File: src/rtl/cordic_pkg.sv
// rtl/cordic_pkg.sv - shared types and defaults for the CORDIC request scheduler
//
// Contents:
//   sched_state_e           2-bit scheduler state encoding
//   DEFAULT_DATA_WIDTH      width of x, y, magnitude and angle
//   DEFAULT_ITERATION_WIDTH width of the iteration-count field
//   DEFAULT_TIMEOUT_CYCLES  BUSY cycle budget before an operation is aborted
package cordic_pkg;

    typedef enum logic [1:0] {
        ST_IDLE    = 2'd0,
        ST_ISSUE   = 2'd1,
        ST_BUSY    = 2'd2,
        ST_RESPOND = 2'd3
    } sched_state_e;

    localparam int DEFAULT_DATA_WIDTH      = 16;
    localparam int DEFAULT_ITERATION_WIDTH = 4;
    localparam int DEFAULT_TIMEOUT_CYCLES  = 64;

endpackage

File: src/rtl/cordic_req_scheduler_rr_arbiter.sv
// rtl/cordic_req_scheduler_rr_arbiter.sv - combinational round-robin arbiter
//
// Ports:
//   req      in   NUM_REQ          request vector
//   ptr      in   clog2(NUM_REQ)   highest-priority index
//   grant    out  NUM_REQ          one-hot grant (all zero when no request)
//   idx      out  clog2(NUM_REQ)   encoded grant index
//   any_req  out  1                some request bit is set
module rr_arbiter #(
    parameter int NUM_REQ = 4
) (
    input  logic [NUM_REQ-1:0]         req,
    input  logic [$clog2(NUM_REQ)-1:0] ptr,
    output logic [NUM_REQ-1:0]         grant,
    output logic [$clog2(NUM_REQ)-1:0] idx,
    output logic                       any_req
);

    localparam int IDX_W = $clog2(NUM_REQ);

    logic [IDX_W-1:0] cand;

    // Scan from ptr upwards, wrapping; the first set bit wins.
    always_comb begin
        grant   = '0;
        idx     = '0;
        any_req = 1'b0;
        cand    = '0;
        for (int i = 0; i < NUM_REQ; i++) begin
            cand = IDX_W'((int'(ptr) + i) % NUM_REQ);
            if (!any_req && req[cand]) begin
                grant[cand] = 1'b1;
                idx         = cand;
                any_req     = 1'b1;
            end
        end
    end

endmodule

File: src/rtl/cordic_req_scheduler.sv
// rtl/cordic_req_scheduler.sv - shares one CORDIC vectoring core among NUM_REQ requesters
//
// Ports:
//   clk, rst                  clock, asynchronous active-low reset
//   req_valid/req_ready       per-requester request handshake (ready is one-hot grant)
//   req_x/req_y/req_n         packed operands, slice i belongs to requester i
//   core_start                one-cycle start pulse to the core
//   core_x/core_y/core_n      latched operands
//   core_done/mag/angle       core completion and results
//   resp_valid/resp_ready     one-hot response handshake to the owner
//   resp_mag/resp_angle       held results
//   resp_err                  response is a timeout abort
//   spurious_done             sticky: core_done seen outside BUSY
module cordic_req_scheduler
    import cordic_pkg::*;
#(
    parameter int NUM_REQ         = 4,
    parameter int DATA_WIDTH      = DEFAULT_DATA_WIDTH,
    parameter int ITERATION_WIDTH = DEFAULT_ITERATION_WIDTH,
    parameter int TIMEOUT_CYCLES  = DEFAULT_TIMEOUT_CYCLES
) (
    input  logic                               clk,
    input  logic                               rst,
    input  logic [NUM_REQ-1:0]                 req_valid,
    output logic [NUM_REQ-1:0]                 req_ready,
    input  logic [NUM_REQ*DATA_WIDTH-1:0]      req_x,
    input  logic [NUM_REQ*DATA_WIDTH-1:0]      req_y,
    input  logic [NUM_REQ*ITERATION_WIDTH-1:0] req_n,
    output logic                               core_start,
    output logic [DATA_WIDTH-1:0]              core_x,
    output logic [DATA_WIDTH-1:0]              core_y,
    output logic [ITERATION_WIDTH-1:0]         core_n,
    input  logic                               core_done,
    input  logic [DATA_WIDTH-1:0]              core_mag,
    input  logic [DATA_WIDTH-1:0]              core_angle,
    output logic [NUM_REQ-1:0]                 resp_valid,
    input  logic [NUM_REQ-1:0]                 resp_ready,
    output logic [DATA_WIDTH-1:0]              resp_mag,
    output logic [DATA_WIDTH-1:0]              resp_angle,
    output logic                               resp_err,
    output logic                               spurious_done
);

    localparam int IDX_W = $clog2(NUM_REQ);
    localparam int CNT_W = $clog2(TIMEOUT_CYCLES) + 1;
    // The counter is cleared in ISSUE and reaches TIMEOUT_CYCLES-1 on the edge
    // leaving the last BUSY cycle, so the abort response appears exactly
    // TIMEOUT_CYCLES cycles after ISSUE.
    localparam logic [CNT_W-1:0] CNT_LAST = CNT_W'(TIMEOUT_CYCLES - 2);

    sched_state_e               state_q, state_d;
    logic [IDX_W-1:0]           ptr_q, ptr_d;
    logic [IDX_W-1:0]           owner_q, owner_d;
    logic [DATA_WIDTH-1:0]      core_x_q, core_x_d;
    logic [DATA_WIDTH-1:0]      core_y_q, core_y_d;
    logic [ITERATION_WIDTH-1:0] core_n_q, core_n_d;
    logic [DATA_WIDTH-1:0]      resp_mag_q, resp_mag_d;
    logic [DATA_WIDTH-1:0]      resp_angle_q, resp_angle_d;
    logic                       resp_err_q, resp_err_d;
    logic [NUM_REQ-1:0]         resp_valid_q, resp_valid_d;
    logic [CNT_W-1:0]           cnt_q, cnt_d;
    logic                       spurious_q, spurious_d;

    logic [NUM_REQ-1:0]         grant;
    logic [IDX_W-1:0]           grant_idx;
    logic                       any_req;
    logic [NUM_REQ-1:0]         owner_onehot;

    logic [DATA_WIDTH-1:0]      x_arr [NUM_REQ];
    logic [DATA_WIDTH-1:0]      y_arr [NUM_REQ];
    logic [ITERATION_WIDTH-1:0] n_arr [NUM_REQ];

    for (genvar g = 0; g < NUM_REQ; g++) begin : g_unpack
        assign x_arr[g] = req_x[g*DATA_WIDTH +: DATA_WIDTH];
        assign y_arr[g] = req_y[g*DATA_WIDTH +: DATA_WIDTH];
        assign n_arr[g] = req_n[g*ITERATION_WIDTH +: ITERATION_WIDTH];
    end

    rr_arbiter #(
        .NUM_REQ (NUM_REQ)
    ) u_arb (
        .req     (req_valid),
        .ptr     (ptr_q),
        .grant   (grant),
        .idx     (grant_idx),
        .any_req (any_req)
    );

    assign owner_onehot = NUM_REQ'(1) << owner_q;

    always_comb begin
        state_d      = state_q;
        ptr_d        = ptr_q;
        owner_d      = owner_q;
        core_x_d     = core_x_q;
        core_y_d     = core_y_q;
        core_n_d     = core_n_q;
        resp_mag_d   = resp_mag_q;
        resp_angle_d = resp_angle_q;
        resp_err_d   = resp_err_q;
        resp_valid_d = resp_valid_q;
        cnt_d        = cnt_q;
        spurious_d   = spurious_q;
        req_ready    = '0;
        core_start   = 1'b0;

        case (state_q)
            ST_IDLE: begin
                // Gated by rst so the grant is not visible while reset is held.
                if (any_req && rst) begin
                    req_ready = grant;
                    core_x_d  = x_arr[grant_idx];
                    core_y_d  = y_arr[grant_idx];
                    core_n_d  = n_arr[grant_idx];
                    owner_d   = grant_idx;
                    ptr_d     = (grant_idx == IDX_W'(NUM_REQ - 1)) ? '0 : grant_idx + 1'b1;
                    state_d   = ST_ISSUE;
                end
            end
            ST_ISSUE: begin
                core_start = 1'b1;
                cnt_d      = '0;
                state_d    = ST_BUSY;
            end
            ST_BUSY: begin
                cnt_d = cnt_q + 1'b1;
                // done takes priority over a coincident timeout
                if (core_done) begin
                    resp_mag_d   = core_mag;
                    resp_angle_d = core_angle;
                    resp_err_d   = 1'b0;
                    resp_valid_d = owner_onehot;
                    state_d      = ST_RESPOND;
                end else if (cnt_q == CNT_LAST) begin
                    resp_mag_d   = '0;
                    resp_angle_d = '0;
                    resp_err_d   = 1'b1;
                    resp_valid_d = owner_onehot;
                    state_d      = ST_RESPOND;
                end
            end
            ST_RESPOND: begin
                if (resp_ready[owner_q]) begin
                    resp_valid_d = '0;
                    resp_err_d   = 1'b0;
                    state_d      = ST_IDLE;
                end
            end
            default: state_d = ST_IDLE;
        endcase

        if (core_done && state_q != ST_BUSY) begin
            spurious_d = 1'b1;
        end
    end

    always_ff @(posedge clk or negedge rst) begin
        if (!rst) begin
            state_q      <= ST_IDLE;
            ptr_q        <= '0;
            owner_q      <= '0;
            core_x_q     <= '0;
            core_y_q     <= '0;
            core_n_q     <= '0;
            resp_mag_q   <= '0;
            resp_angle_q <= '0;
            resp_err_q   <= 1'b0;
            resp_valid_q <= '0;
            cnt_q        <= '0;
            spurious_q   <= 1'b0;
        end else begin
            state_q      <= state_d;
            ptr_q        <= ptr_d;
            owner_q      <= owner_d;
            core_x_q     <= core_x_d;
            core_y_q     <= core_y_d;
            core_n_q     <= core_n_d;
            resp_mag_q   <= resp_mag_d;
            resp_angle_q <= resp_angle_d;
            resp_err_q   <= resp_err_d;
            resp_valid_q <= resp_valid_d;
            cnt_q        <= cnt_d;
            spurious_q   <= spurious_d;
        end
    end

    assign core_x        = core_x_q;
    assign core_y        = core_y_q;
    assign core_n        = core_n_q;
    assign resp_valid    = resp_valid_q;
    assign resp_mag      = resp_mag_q;
    assign resp_angle    = resp_angle_q;
    assign resp_err      = resp_err_q;
    assign spurious_done = spurious_q;

endmodule
File: config.mk
export PLATFORM = asap7
export DESIGN_NAME = cordic_req_scheduler
export DESIGN_NICKNAME = d
export VERILOG_FILES = /design/src/rtl/cordic_pkg.sv /design/src/rtl/cordic_req_scheduler_rr_arbiter.sv /design/src/rtl/cordic_req_scheduler.sv
export SDC_FILE = /design/constraint.sdc
export NUM_CORES = 1
export LEC_CHECK = 0
export BUFFER_PORTS_ARGS = -buffer_cell BUFx2_ASAP7_75t_R
export CORE_ASPECT_RATIO = 1.4
export CORE_MARGIN = 1
export CORE_UTILIZATION = 49
export CORNER = TC
export DETAILED_ROUTE_END_ITERATION = 8
export PLACE_DENSITY = 0.79
export SETUP_SLACK_MARGIN = 5.0
export SYNTH_ARGS = -nofsm -noshare
export SYNTH_HDL_FRONTEND = slang
export SYNTH_SLANG_ARGS = --single-unit
File: constraint.sdc
# times in ps, capacitances in fF
create_clock -name clk -period 330 [get_ports clk]
set_input_delay 66 -clock clk [delete_from_list [all_inputs] [get_ports clk]]
set_output_delay 66 -clock clk [all_outputs]
set_load 5 [all_outputs]
==> summary.md, run 1 <==
| Metric | Value |
|---|---|
| Unrepaired setup endpoints after global routing | `true` |
| Least-Margin Pin Slew | `153 ps` |
| Sw frac | `43.1%` |
| Worst Setup EP | `req_ready[1]` |
| Sequential-to-total area share from yosys stat | `44.0%` |
| Final Cycle Share | `114%` |
| Cts hold-fix bufs | `0` |
| Top Ports | `266` |
| Gate Count Post-Synth | `about 560` |
| Power Dens Cells | `approximately 17000 nW/µm²` |
| Failing checks | `negative setup slack` |
| Clock Root Buffer | `BUFx4` |
| DP Area | `about 100 µm²` |
| Reg clk slew, reported paths | `between 20 and 30 ps` |
| P_sw | `just under 800 µW` |
| Top cells by count, synth | `AND2x2, INVx1, DFFASRHQNx1` |
| Fmax | `2.65 GHz` |
| Crit Path Max Fanout | `6` |
| CORE AREA | `roughly 150 µm²` |
| Row count | `53` |
| VDD IR max | `0.00758 V` |
| Flop2flop setup slack | `approximately 4.2 ps` |
| First-pass GRT wire length | `3060 µm` |
| GRT overflow | `0` |
| Final ANT Viol Nets | `0` |
| Final Hold Vio Count | `0` |
| Data arrival, critical path | `slightly above 300 ps` |
| Avg Cell Area, Syn | `0.133 µm²` |
| R2r startpoint | `ptr_q[1]` |
| Die Span Y | `~17 µm` |
| GRT Total Usage | `a little under an eighth` |
| Most area-consuming cells after synthesis | `DFFASRHQNx1, AND2x2, AO221x1` |
| Max_cap viols | `0` |
| WL per Instance | `about 1.9 µm` |
| Drt first pass iters | `2` |
| Status | `finished, violations left` |
| Worst Clk Skew | `between 4 and 5 ps` |
| Post-route DRC violation count | `0` |
| Via count | `6598` |
| HP Class | `in -> reg` |
| Cell with the most instances after synthesis | `AND2x2` |
| Share of power burned in registers | `between 30% and 40%` |
| Crit path launch | `ptr_q[1]` |
| CTS max path bufs | `2` |
| Final Cell Area | `104 µm²` |
| Layout fillers | `820` |
| Leakage | `0.0766 µW` |
| Final setup violation count | `4` |
| Synth unique cells | `28` |
| Total clock sinks | `87` |
| Vias/cell | `6.43` |
| Num CTS Buffers | `9` |
| Asr flop ratio synth | `100%` |
| Hpwl dp | `1550 µm` |
| Cell-internal power | `1030 µW` |
| Diodes inserted | `0` |
| Logic gate share of total power | `60.3%` |
| Total Wirelength | `1930 µm` |
| Pin count of the biggest net entering global routing | `88` |
| Final Util | `70.1%` |
| Share of power burned in the clock network | `9.8%` |
| Post-Synthesis Cell Area | `75.0 µm²` |
| Post-place setup slack | `12.5 ps` |
| DIE WIDTH | `12.5 µm` |
| Die ar. | `between 200 and 250 µm²` |
| P&R area growth vs syn | `39.3%` |
| Minimum clock period | `377 ps` |
| Final net count | `around 1100` |
| Port Buffer Count | `265` |
| YS warnings | `1` |
| TritonCTS clock tree | `done` |
| Critical Path RT | `roughly 260 ps` |
| Reg2Reg Depth | `7` |
| Setup ws final | `-47.0 ps` |
| Worst skew pair latency | `65 ps` |
| Max Slew Vio Count | `0` |
| RR Endpoint | `core_x[14]` |
| Vias in the first global route | `6729` |
| CP Capture Type | `output port` |
| Routability congestion estimate | `approximately 0.59` |
| H-tree Lvls | `3` |
| Critical path class | `reg -> out` |
| Synth area leader | `DFFASRHQNx1` |
| Fraction of layout cells with a size suffix above 1 | `52.1%` |
| Max-slew headroom | `52.2%` |
| Yosys top cell area share | `44.0%` |
| Initial Util | `50.3%` |
| Crit path launch type | `register` |
| Flop and latch count out of synthesis | `87` |
| First-iteration detailed-routing DRC count | `141` |
| Primary FF master, synth | `DFFASRHQNx1` |
[layer usage]
metal  vias to the layer above  share of wire [%]  track usage [%]  routed length, µm
M2                        3364                 30             21.6                573
M3                         539                 47             21.9                897
M4                         137                 17             7.16                320
M1                        2556                  -                -                  -
M5                           2                7.0             5.26                135
M7                           -                  0                0                  0
M6                           0                  0                0                  0
[power groups by stage]
stage	clock (µW)	combinational, µW	sequential (µW)
after global routing	190	1140	550
after detailed placement	0	1030	553
final	177	1090	543
after CTS	181	1050	543
after floorplan	0	808	537
after global placement	0	1020	551
[cell type report]
cell class                      count  area [µm²]  share of cell area (%)
Clock buffer                        9       0.919                   0.879
Clock inverter                      7        1.09                    1.05
Tie cell                           87        3.81                    3.64
Multi-Input combinational cell    339        34.9                    33.4
Inverter                           97        4.27                    4.09
Sequential cell                    87        33.0                    31.6
Tap cell                          106        3.09                    2.96
Timing Repair Buffer              294        23.4                    22.4
[timing repair]
item | in CTS | in global routing
setup buffers | 5 | 2
pin swaps | 3 | 2
gates resized for setup | 9 | 31
cloned | 0 | 4
endpoints found under the setup margin | 5 | 39
[placed cells by master (no fill, tap or decap), types with 7 or more instances in the layout]
cell type,synthesis,layout
NAND2x1,7,7
TIEHIx1,1,87
AND2x4,1,10
BUFx3,3,17
BUFx6f,5,10
DFFASRHQNx1,87,87
AO32x1,39,39
INVx1,96,95
OA21x2,42,42
AO221x1,38,37
AND2x2,114,105
BUFx4,0,9
BUFx2,32,260
AND3x1,11,11
AO21x1,54,54
[flip-flops by register name, indices dropped and copies added (netlist names)]
signal / cells
cnt_q: 7
core_n: 4
core_x: 16
core_y: 16
owner_q: 2
ptr_q: 2
resp_angle: 16
resp_err: 1
resp_mag: 16
resp_valid: 4
spurious_done: 1
state_q: 2
[critical path, cell delays in order (launching register included)]
cell and delay (ps):
DFFASRHQNx1 80, BUFx3 34, OR4x1 34, AO21x1 21
AND2x2 23, NOR2x1 10, OA21x2 22, BUFx6f 19
[cell families (layout without fill, tap and decap cells)]
logic type	after synthesis	count (layout)	share of synthesized area, %
simple gates	153	153	18.2
buf+inv	137	407	10.1
compound gates	186	186	27.7
other cells	1	87	0.0583
flops	87	87	44.0
[how the worst min path moves through the flow]
stage	startpoint	end	slack [ps]	cells after the start
finish	core_mag[4]	resp_mag[4]	19	2
global route	core_angle[4]	resp_angle[4]	14	2
CTS	core_mag[4]	resp_mag[4]	17	2
detailed placement	spurious_done	spurious_done	68	2
global placement	resp_angle[1]	resp_angle[1]	67	2
floorplan	rst	cnt_q[0]	45	0
[metrics by stage]
step,power [µW],TNS [ps],hold WS (ps),instances
floorplan,1340,0,44.8,650
global placement,1570,0,67.5,1000
detailed placement,1590,0,67.9,1000
CTS,1780,-146,16.7,1021
global route,1880,-189,13.8,1026
finish,1810,-149,18.7,1026
Note: power is estimated with default switching activity, not from simulation.
==> run 2: changes to the inputs <==
==> constraint.sdc (replaced) <==
# times in ps, capacitances in fF
create_clock -name clk -period 330 [get_ports clk]
set_input_delay 66 -clock clk [delete_from_list [all_inputs] [get_ports clk]]
set_output_delay 66 -clock clk [all_outputs]
set_load 2 [all_outputs]
==> summary.md, run 2 (synthesized netlist as in run 1, its figures left out) <==
| Metric | Value |
|---|---|
| CORE AREA | `149 µm²` |
| Max_cap viols | `0` |
| Cell Count, Final, Fillers Out | `1032` |
| Failing checks | `negative setup slack` |
| Critical Path RT | `264 ps` |
| Port Buffer Count | `265` |
| Vias in the first global route | `about 6600` |
| WHS | `18.4 ps` |
| Routed wl M4 | `358 µm` |
| Hpwl dp | `roughly 1600 µm` |
| Most common cell after layout, fill and taps aside | `BUFx2` |
| Data arrival, critical path | `approximately 310 ps` |
| Post-route DRC violation count | `0` |
| Routability congestion estimate | `0.584` |
| Drt first pass iters | `4` |
| Most frequent cells in the layout | `BUFx2, INVx1, AND2x2, DFFASRHQNx1, TIEHIx1` |
| Minimum clock period | `373 ps` |
| First-pass GRT wire length | `3090 µm` |
| Final Cell Area | `107 µm²` |
| Unrepaired setup endpoints after global routing | `true` |
| Total power | `1760 µW` |
| Wl on M2 | `slightly below 600 µm` |
| Final Util | `72.1%` |
| VDD IR max | `0.00710 V` |
| Layout fillers | `between 700 and 800` |
| CP Capture Type | `output port` |
| Pin count of the biggest net entering global routing | `88` |
| Die Span Y | `16.6 µm` |
| CTS max path bufs | `2` |
| GRT Total Usage | `11.4%` |
| Total Wirelength | `2060 µm` |
| Reg clk slew, reported paths | `28 ps` |
| Final ANT Viol Nets | `0` |
| Critical path class | `reg -> out` |
| Power Dens Cells | `16300 nW/µm²` |
| Multi-input combinational cell area | `36.0 µm²` |
| Final Cycle Share | `113%` |
| Die ar. | `207 µm²` |
| Final setup violation count | `29` |
| Sequential standard cell area | `33.0 µm²` |
| Final Hold Vio Count | `0` |
| Max Slew Vio Count | `0` |
| Diodes inserted | `0` |
| Crit Path Max Fanout | `6` |
| Crit path launch type | `register` |
| WL M3 | `970 µm` |
| P&R area growth vs syn | `43.2%` |
| Row count | `53` |
| HP Class | `in -> async` |
| Clock Root Buffer | `BUFx4` |
| DP Area | `100 µm²` |
| Final net count | `1108` |
| Biggest cell delay along the critical path | `80 ps` |
| Num CTS Buffers | `9` |
| Fmax | `roughly 2.7 GHz` |
| Setup ws final | `-42.8 ps` |
| GRT overflow | `0` |
| Top Ports | `266` |
| Critical path cell sequence | `BUFx3 -> OR4x1 -> AO21x1 -> AND2x2 -> NOR2x1 -> OA21x2 -> BUFx6f` |
| Status | `finished, violations left` |
| H-tree Lvls | `3` |
| Worst skew pair latency | `64 ps` |
| Reg2Reg Depth | `11` |
| Via count | `about 6900` |
| DIE WIDTH | `12.5 µm` |
| First-iteration detailed-routing DRC count | `111` |
| WL per Instance | `~2.0 µm` |
| Total clock sinks | `87` |
| Worst Clk Skew | `4.51 ps` |
| Post-Place Cells | `1000` |
| Initial Util | `50.3%` |
| Max-slew headroom | `42.9%` |
| TritonCTS clock tree | `done` |
| Vias/cell | `6.68` |
| Leakage | `0.0817 µW` |
| Crit-path slowest cell | `DFFASRHQNx1` |
| Least-Margin Pin Slew | `approximately 180 ps` |
| Fraction of layout cells with a size suffix above 1 | `between 50% and 60%` |
[run 2: timing repair]
item                       4_1_cts  5_1_grt
gates cloned                     0        8
setup buffers                    5        4
gates resized for setup         19       57
hold buffers                     0        0
setup endpoints to repair        5       41
pin swaps                        6        5
[run 2: power breakdown]
group / switching, µW / internal (µW) / leakage (µW)
Clock: 118 / 61.9 / 0.00191
Combinational: 487 / 546 / 0.0653
Sequential: 60.5 / 482 / 0.0145
[run 2: metal layers]
layer,GRT usage [%],share of wire (%)
M7,0,0
M6,0,0
M5,5.89,7.3
M4,7.06,17
M3,21.9,47
M2,21.9,28
[run 2: path summary, 6_finish.rpt]
path / from / endpoint / slack (ps)
worst min-delay path: rst / spurious_done / 18
max in group asynchronous: rst / core_x[7] / 248
worst min register to register: spurious_done / spurious_done / 66
worst max-delay path: ptr_q[1] / req_ready[1] / -43
min in group clk: core_mag[4] / resp_mag[4] / 20
worst max register to register: ptr_q[1] / core_x[15] / -16
[run 2: cell type report]
class | count | area share (%)
multi-input combinational | 339 | 33.5
sequential | 87 | 30.7
timing repair buffer | 300 | 23.7
inverter | 97 | 3.98
tie | 87 | 3.54
tap | 106 | 2.88
clock buffer | 9 | 0.855
clock inverter | 7 | 0.828
[run 2: through the flow]
step	worst slack, ps	setup TNS, ps
after floorplan	26.8	0
after global placement	16.6	0
after detailed placement	9.60	0
after CTS	-44.5	-170
after global routing	-51.7	-464
final	-42.8	-261
[run 2: worst max-delay path: cells and delay by family (launching register included)]
family,cells,cell delay (ps)
simple gates,3,65
buf+inv,2,51
compound gates,2,45
flops,1,80
